===== src/rtl/pipe_ctrl_tracker.sv =====
// pipe_ctrl_tracker
//   Decodes the ID-stage instruction (5-bit opcode ISA) into a control bundle
//   and carries it through the ID/EX, EX/MEM and MEM/WB registers. It detects
//   RAW hazards against older in-flight writers, inserts bubbles on stalls,
//   squashes the ID instruction on flush, and latches a sticky halt.
// Ports
//   clk, rst_n             clock (rising edge), async active-low reset
//   id_valid, id_instr     ID instruction: [15:11] op, [10:8] rs, [7:5] rt, [4:2] rd
//   flush                  taken branch/jump in EX; discard the ID instruction
//   id_ready, stall        ID accept / hazard stall
//   ex_*, mem_*, wb_*      per-stage valid, control bits and destination register
//   halted                 sticky, set once a halt reaches MEM/WB
module pipe_ctrl_tracker #(
  parameter int REG_ADDR_W = 3,
  parameter bit FWD_MEM    = 1'b1
) (
  input  logic                  clk,
  input  logic                  rst_n,
  input  logic                  id_valid,
  input  logic [15:0]           id_instr,
  input  logic                  flush,
  output logic                  id_ready,
  output logic                  stall,
  output logic                  ex_valid,
  output logic                  ex_reg_write,
  output logic                  ex_mem_read,
  output logic                  ex_mem_write,
  output logic [REG_ADDR_W-1:0] ex_dest,
  output logic                  mem_valid,
  output logic                  mem_reg_write,
  output logic                  mem_mem_read,
  output logic                  mem_mem_write,
  output logic [REG_ADDR_W-1:0] mem_dest,
  output logic                  wb_valid,
  output logic                  wb_reg_write,
  output logic [REG_ADDR_W-1:0] wb_dest,
  output logic                  halted
);
  localparam int STAGES = 3;

  typedef struct packed {
    logic                  reg_write;
    logic                  mem_read;
    logic                  mem_write;
    logic                  halt;
    logic [REG_ADDR_W-1:0] dest;
  } ctrl_t;

  logic [4:0]            op;
  logic [REG_ADDR_W-1:0] rs, rt, rd;
  logic                  unused;

  assign op     = id_instr[15:11];
  assign rs     = REG_ADDR_W'(id_instr[10:8]);
  assign rt     = REG_ADDR_W'(id_instr[7:5]);
  assign rd     = REG_ADDR_W'(id_instr[4:2]);
  assign unused = ^id_instr[1:0];

  // ---------------- decode ----------------
  ctrl_t dec;
  logic  uses_rs, uses_rt;

  always_comb begin
    dec           = '0;
    dec.reg_write = !(op[4:2] == 3'b000 || op == 5'b10000 ||
                      op[4:2] == 3'b011 || op[4:1] == 4'b0010);
    dec.mem_read  = (op == 5'b10001);
    dec.mem_write = (op == 5'b10000) || (op == 5'b10011);
    dec.halt      = (op == 5'b00000);
    if (op == 5'b11001 || op[4:1] == 4'b1101 || op[4:2] == 3'b111)
      dec.dest = rd;
    else if (op[4:2] == 3'b001)
      dec.dest = '1;                      // link-style ops write R7
    else if (op == 5'b10011 || op == 5'b11000 || op == 5'b10010)
      dec.dest = rs;
    else
      dec.dest = rt;
    uses_rs = !(op inside {5'b00000, 5'b00001, 5'b00100, 5'b00110, 5'b11000});
    uses_rt = (op[4:1] == 4'b1101) || (op[4:2] == 3'b111) ||
              (op == 5'b10000) || (op == 5'b10011);
  end

  // ---------------- pipeline state ----------------
  ctrl_t               ex_c, mem_c;
  logic                wb_rw;
  logic [REG_ADDR_W-1:0] wb_d;
  logic [STAGES:1]     vld_pipe;
  logic                halt_pend, halted_q;

  // ---------------- hazard ----------------
  logic hit_ex, hit_mem, raw, ld;

  assign hit_ex  = vld_pipe[1] & ex_c.reg_write &
                   ((uses_rs & (rs == ex_c.dest)) | (uses_rt & (rt == ex_c.dest)));
  assign hit_mem = vld_pipe[2] & mem_c.reg_write &
                   ((uses_rs & (rs == mem_c.dest)) | (uses_rt & (rt == mem_c.dest)));
  // With forwarding only a load in EX cannot supply its result in time.
  assign raw      = FWD_MEM ? (hit_ex & ex_c.mem_read) : (hit_ex | hit_mem);
  assign stall    = id_valid & raw & ~flush & ~halt_pend;
  assign id_ready = ~stall & ~halt_pend;
  assign ld       = id_valid & ~flush & ~halt_pend & ~stall;

  always_ff @(posedge clk or negedge rst_n) begin
    if (!rst_n) begin
      vld_pipe  <= '0;
      ex_c      <= '0;
      mem_c     <= '0;
      wb_rw     <= 1'b0;
      wb_d      <= '0;
      halt_pend <= 1'b0;
      halted_q  <= 1'b0;
    end else begin
      // EX->MEM->WB always advance; only ID/EX chooses between load and bubble.
      vld_pipe <= {vld_pipe[STAGES-1:1], ld};
      ex_c     <= ld ? dec : '0;
      mem_c    <= ex_c;
      wb_rw    <= mem_c.reg_write;
      wb_d     <= mem_c.dest;
      if (ld && dec.halt)
        halt_pend <= 1'b1;
      if (vld_pipe[2] && mem_c.halt)
        halted_q <= 1'b1;
    end
  end

  assign ex_valid      = vld_pipe[1];
  assign ex_reg_write  = ex_c.reg_write;
  assign ex_mem_read   = ex_c.mem_read;
  assign ex_mem_write  = ex_c.mem_write;
  assign ex_dest       = ex_c.dest;
  assign mem_valid     = vld_pipe[2];
  assign mem_reg_write = mem_c.reg_write;
  assign mem_mem_read  = mem_c.mem_read;
  assign mem_mem_write = mem_c.mem_write;
  assign mem_dest      = mem_c.dest;
  assign wb_valid      = vld_pipe[3];
  assign wb_reg_write  = wb_rw;
  assign wb_dest       = wb_d;
  assign halted        = halted_q;

endmodule


===== config.mk =====
export PLATFORM = asap7
export DESIGN_NAME = pipe_ctrl_tracker
export DESIGN_NICKNAME = d
export VERILOG_FILES = /design/src/rtl/pipe_ctrl_tracker.sv
export SDC_FILE = /design/constraint.sdc
export NUM_CORES = 1
export LEC_CHECK = 0
export ABC_CLOCK_PERIOD_IN_PS = 360
export BUFFER_PORTS_ARGS = -buffer_cell BUFx4_ASAP7_75t_R
export CAP_MARGIN = 30
export CORE_ASPECT_RATIO = 1.1
export CORE_MARGIN = 2
export CORE_UTILIZATION = 54
export CORNER = TC
export CTS_BUF_LIST = BUFx4_ASAP7_75t_R BUFx8_ASAP7_75t_R
export CTS_CLUSTER_DIAMETER = 25
export CTS_CLUSTER_SIZE = 30
export DETAILED_ROUTE_END_ITERATION = 7
export HOLD_SLACK_MARGIN = 2.0
export PLACE_DENSITY = 0.83
export SLEW_MARGIN = 20
export SYNTH_ARGS = -nofsm -noshare
export SYNTH_HDL_FRONTEND = slang
export SYNTH_SLANG_ARGS = --single-unit

===== constraint.sdc =====
# times in ps, capacitances in fF
create_clock -name clk -period 360 [get_ports clk]
set_input_delay 72 -clock clk [delete_from_list [all_inputs] [get_ports clk]]
set_output_delay 72 -clock clk [all_outputs]
set_load 5 [all_outputs]

; ---- Word level (Yosys, flattened, before mapping)
; Index checks and enable logic that the tools add are counted.
[op_classes]
n_eq_ne = 16
reduce_logical = 18
bitwise = 16
muxes = 4
[ops]
columns = cell, n
row1 = equality test 5 bit (second input constant), 6
row2 = bitwise AND 1 bit, 12
row3 = logical OR 1 bit, 11
row4 = equality test 5 x 3 -> 1 bit (second input constant), 2
row5 = 2-to-1 mux 3 bit, 3
row6 = 2-to-1 mux 7 bit, 1
row7 = equality test 3 bit, 2
row8 = equality test 5 x 1 -> 1 bit (second input constant), 1
row9 = logical NOT 5 bit, 1
row10 = nonzero test 5 bit, 1
row11 = equality test 4 x 2 -> 1 bit (second input constant), 1
row12 = equality test 4 bit (second input constant), 1
row13 = equality test 3 x 1 -> 1 bit (second input constant), 1
row14 = equality test 3 x 2 -> 1 bit (second input constant), 1
row15 = equality test 3 bit (second input constant), 1
row16 = logical NOT 3 bit, 1
row17 = NOT 1 bit, 3
row18 = logical AND 1 bit, 2
row19 = logical NOT 1 bit, 2
row20 = OR 1 bit, 1
[totals]
input_bits = 20
reg_bits = 23

; ---- Depth between registers and ports, before layout
[logic_depth]
ltp_word = 14
ltp_mapped = 6

; ---- Worst setup path before layout
; No wires, ideal clock.
[synth_timing]
path_kind = in2out
from = in id_instr[11]
to = out id_ready
stages = 6
n_path_buf = 1
slack_ps = 21.6
t_arrival_ps = 266.4
required_ps = 288.0
cell_sequence = BUFx6f -> OR4x1 -> OA221x2 -> OR5x1 -> AO21x2 -> AND2x4
[synth_between]
elab_chain_len = 12
word_cells_on_any_way = 21
cone_classes = 6 x eq/ne / 10 x bitwise / 5 x reduce/logical
[synth_lines]
columns = element, line_no
row1 = "start, declared", 20  ; input logic [15:0] id_instr,
row2 = "equality test 5 x 1 -> 1 bit, or another cell as far along", 78  ; uses_rs = !(op inside {5'b00000, 5'b00001, 5'b00100, 5'b00110, 5'b11000});
row3 = nonzero test 5 bit / logical OR 1 bit (equally long branches), "78, 79"
row4 = logical NOT 1 bit / logical OR 1 bit (equally long branches), "78, 80"
row5 = bitwise AND 1 bit, 94  ; ((uses_rs & (rs == ex_c.dest)) | (uses_rt & (rt == ex_c.dest)));
row6 = OR 1 bit *, 94
row7 = bitwise AND 1 bit *, 93  ; assign hit_ex = vld_pipe[1] & ex_c.reg_write &
row8 = bitwise AND 1 bit *, 98  ; assign raw = FWD_MEM ? (hit_ex & ex_c.mem_read) : (hit_ex | hit_mem);
row9 = bitwise AND 1 bit * (3 in a row), 99  ; assign stall = id_valid & raw & ~flush & ~halt_pend;
row10 = NOT 1 bit *, 100  ; assign id_ready = ~stall & ~halt_pend;
row11 = bitwise AND 1 bit *, 100
row12 = "end, declared", 22  ; output logic id_ready,
; Mark *: on every way between the ends. The rest lies on a longest branch, timed or not.

; ---- Worst setup path in the final report
[layout_timing]
from = reg ex_c (netlist bit ex_dest[1])
to = out id_ready
[layout_between]
elab_chain_len = 10
word_cells_on_any_way = 12
cone_classes = 2 x eq/ne / 10 x bitwise
[layout_lines]
columns = element, line_no
row1 = "start, declared", 84  ; ctrl_t ex_c, mem_c;
row2 = "start signal, assigned", 115  ; ex_c <= ld ? dec : '0;
row3 = equality test 3 bit, 94
row4 = bitwise AND 1 bit, 94
row5 = OR 1 bit *, 94
row6 = bitwise AND 1 bit *, 93
row7 = bitwise AND 1 bit *, 98
row8 = bitwise AND 1 bit * (3 in a row), 99
row9 = NOT 1 bit *, 100
row10 = bitwise AND 1 bit *, 100
; Marks and branches as above.

==> metrics.cfg <==
[sta]
fmax_mhz=2780
grt_setup_unrepaired=true
slew-limit-headroom=0.807
drv_slew=0
period_needed_ps=359
hold_violations=0
min_period_over_period=0.998
worst_pin_slew_ps=61.8
setup_viol_count_final=0
skew_ps=2.35
hold_ws_ps=23.8
fin_setup_tns_ps=0

[place]
port-buffer-count=39
dpl-instance-area_sq_um=24.1
dpl.hpwl_um=321
gp_routability_congestion=0.504
dp.cells=229

[synthesis]
ys_ff_latch=23
synthCells=127
synth_seq_area_share=0.481
avgSynthCellArea_sq_um=0.143
syn-cell-area_sq_um=18.1
synth_cell_types=33
yosys_warnings=1

[min_path]
min-delay-path-class=in2async

[clocking]
cts.sinks=23
cts_buffer_depth=2
cts_buffers=3
clockRootBuffer=BUFx4
path_clk_slew_ps=22
cts_hold_buffers=0
cts_tree=built
htreeDepth=1
insertion_delay_ps=52

[setup_path]
worstSetupStartpointType=register
worst-path-max-fanout=3
worstPathRequired_ps=288
reg2reg_slack_ps=114
path_class=reg2out
endpoint_kind=output pin
crit_arrival_ps=287

[final_layout]
fillers=159
instances_no_fill=234
regArea_sq_um=8.72
areaGrowthSynthToFinish_pct=36.0
drive_above_1_share=0.422
multi_input_area_sq_um=6.91
final_area_sq_um=24.7
fin_nets=213
diodes=0

[floorplanning]
die_height_um=10.1
row_count=21
die_area_sq_um=95.9
die_w_um=9.52
core_sq_um=30.9
initial_utilization=0.586
pin_count=42

[global_routing]
grt_overflow_total=0
grt_pass1_wl_um=595
grt_max_degree=24
grt_pass1_vias=1296
track_usage=0.0475

[pwr]
powerDensity_nw_per_um2=5890
power_leakage_nw=18.3
finalPower_uw=145
ir_drop_uv=4490

[route]
drtIter0Drc=11
finalWirelength_um=367
vias=1315
first_pass_iters=3
drtAntennaViolNets=0
viasPerCell=5.62
wire_per_inst_um=1.57
drcViolationCount=0

[status]
status=finished clean

[job]
maxCapViolations=0

synth_stat cells (all sizes together):
cell,instances,area [sq um]
AOI21,1,0.117
BUF,11,1.11
OR3,5,0.437
AO21,6,0.539
OA211,1,0.117
OR5,1,0.117
OAI21,2,0.233
INV,29,1.34
NAND2,5,0.437
NOR2,3,0.321
OA21,3,0.306
OR4,4,0.408
OR2,2,0.175
AND5,3,0.350
AND2,5,0.496
AND4,5,0.539
DFFASRHQN,23,8.72
AOI22,1,0.146
AO22,1,0.131
AND3,5,0.496
XNOR2,3,0.481
AO32,3,0.350
XOR2,3,0.481
OA221,1,0.233
TIEHI,1,0.0437
logic make-up (layout without fill, tap and decap cells):
| family | count (synthesis) | after routing | share of synthesized area |
|---|---|---|---|
| compound gates | 19 | 19 | 0.120 |
| simple gates | 38 | 38 | 0.208 |
| buf+inv | 40 | 83 | 0.135 |
| flops | 23 | 23 | 0.481 |
| other cells | 1 | 23 | 0.00241 |
| xor+xnor | 6 | 6 | 0.0531 |
worst max-delay path, cell delays in order (launching register included):
cell and delay (ps):
DFFASRHQNx1 74, XOR2x2 42, AND4x1 35, OAI21x1 17
AO21x2 29, AND2x4 19, BUFx6f 18
per-layer routing:
metal	share of wire	wire length, um	global-route usage
M5	0.054	20	0.0232
M4	0.095	35	0.0137
M6	0	0	0
M2	0.33	120	0.0907
M7	0	0	0
M3	0.52	190	0.102
where the power goes:
part | leakage (nW) | internal, mW | switching, mW
Clock | 0.477 | 0.0200 | 0.0206
Combinational | 14.3 | 0.0242 | 0.0249
Sequential | 3.49 | 0.0529 | 0.00260
Total | 18.3 | 0.0971 | 0.0481
cell type report:
class / count / share of cell area
tie cells: 23 / 0.0408
multi-input cells: 63 / 0.280
inverters: 29 / 0.0544
repair buffers: 50 / 0.205
clock buffers: 4 / 0.0166
flip-flops and latches: 23 / 0.354
well taps: 42 / 0.0497
final timing paths:
kind                            start            to  cells after the start
hold / removal                  rst_n    ex_dest[2]                      1
setup reg to reg           ex_dest[0]  ex_reg_write                      6
max in group asynchronous       rst_n        halted                      1
hold reg to reg               ex_c[3]      mem_c[3]                      1
setup / recovery           ex_dest[1]      id_ready                      6
min in group clk              ex_c[3]      mem_c[3]                      1
timing repair:
| action | in CTS | in global routing |
|---|---|---|
| endpoints found under the setup margin | 1 | 2 |
| pin swaps | 3 | 4 |
| setup buffers | 1 | 0 |
| resized for setup | 5 | 1 |
state kept, by name, indices dropped and copies added, names as in the netlist:
name and cells:
mem_c 1, halt_pend 1, halted 1, ex_mem_write 1, vld_pipe 3, mem_mem_read 1, wb_reg_write 1, ex_reg_write 1
mem_dest 3, ex_mem_read 1, ex_dest 3, mem_mem_write 1, mem_reg_write 1, ex_c 1, wb_dest 3
layout by cell type (no fill, tap or decap), drive strengths merged:
cell | Yosys | layout
AND2 | 5 | 5
AND3 | 5 | 5
AND4 | 5 | 5
AND5 | 3 | 3
AO21 | 6 | 6
AO22 | 1 | 1
AO32 | 3 | 3
AOI21 | 1 | 1
AOI22 | 1 | 1
BUF | 11 | 54
DFFASRHQN | 23 | 23
INV | 29 | 29
NAND2 | 5 | 5
NOR2 | 3 | 3
OA21 | 3 | 3
OA211 | 1 | 1
OA221 | 1 | 1
OAI21 | 2 | 2
OR2 | 2 | 2
OR3 | 5 | 5
OR4 | 4 | 4
OR5 | 1 | 1
TIEHI | 1 | 23
XNOR2 | 3 | 3
XOR2 | 3 | 3
through the flow:
| step | util | worst slack, ps |
|---|---|---|
| 6_report | 0.797 | 0.869 |
| 5_1_grt | 0.797 | -4.90 |
| 4_1_cts | 0.797 | -0.703 |
| 3_5_place_dp | 0.778 | -8.85 |
| 3_3_place_gp | 0.778 | -8.74 |
| 2_1_floorplan | - | 21.6 |
No activity file was read; power rests on OpenSTA's default activity.
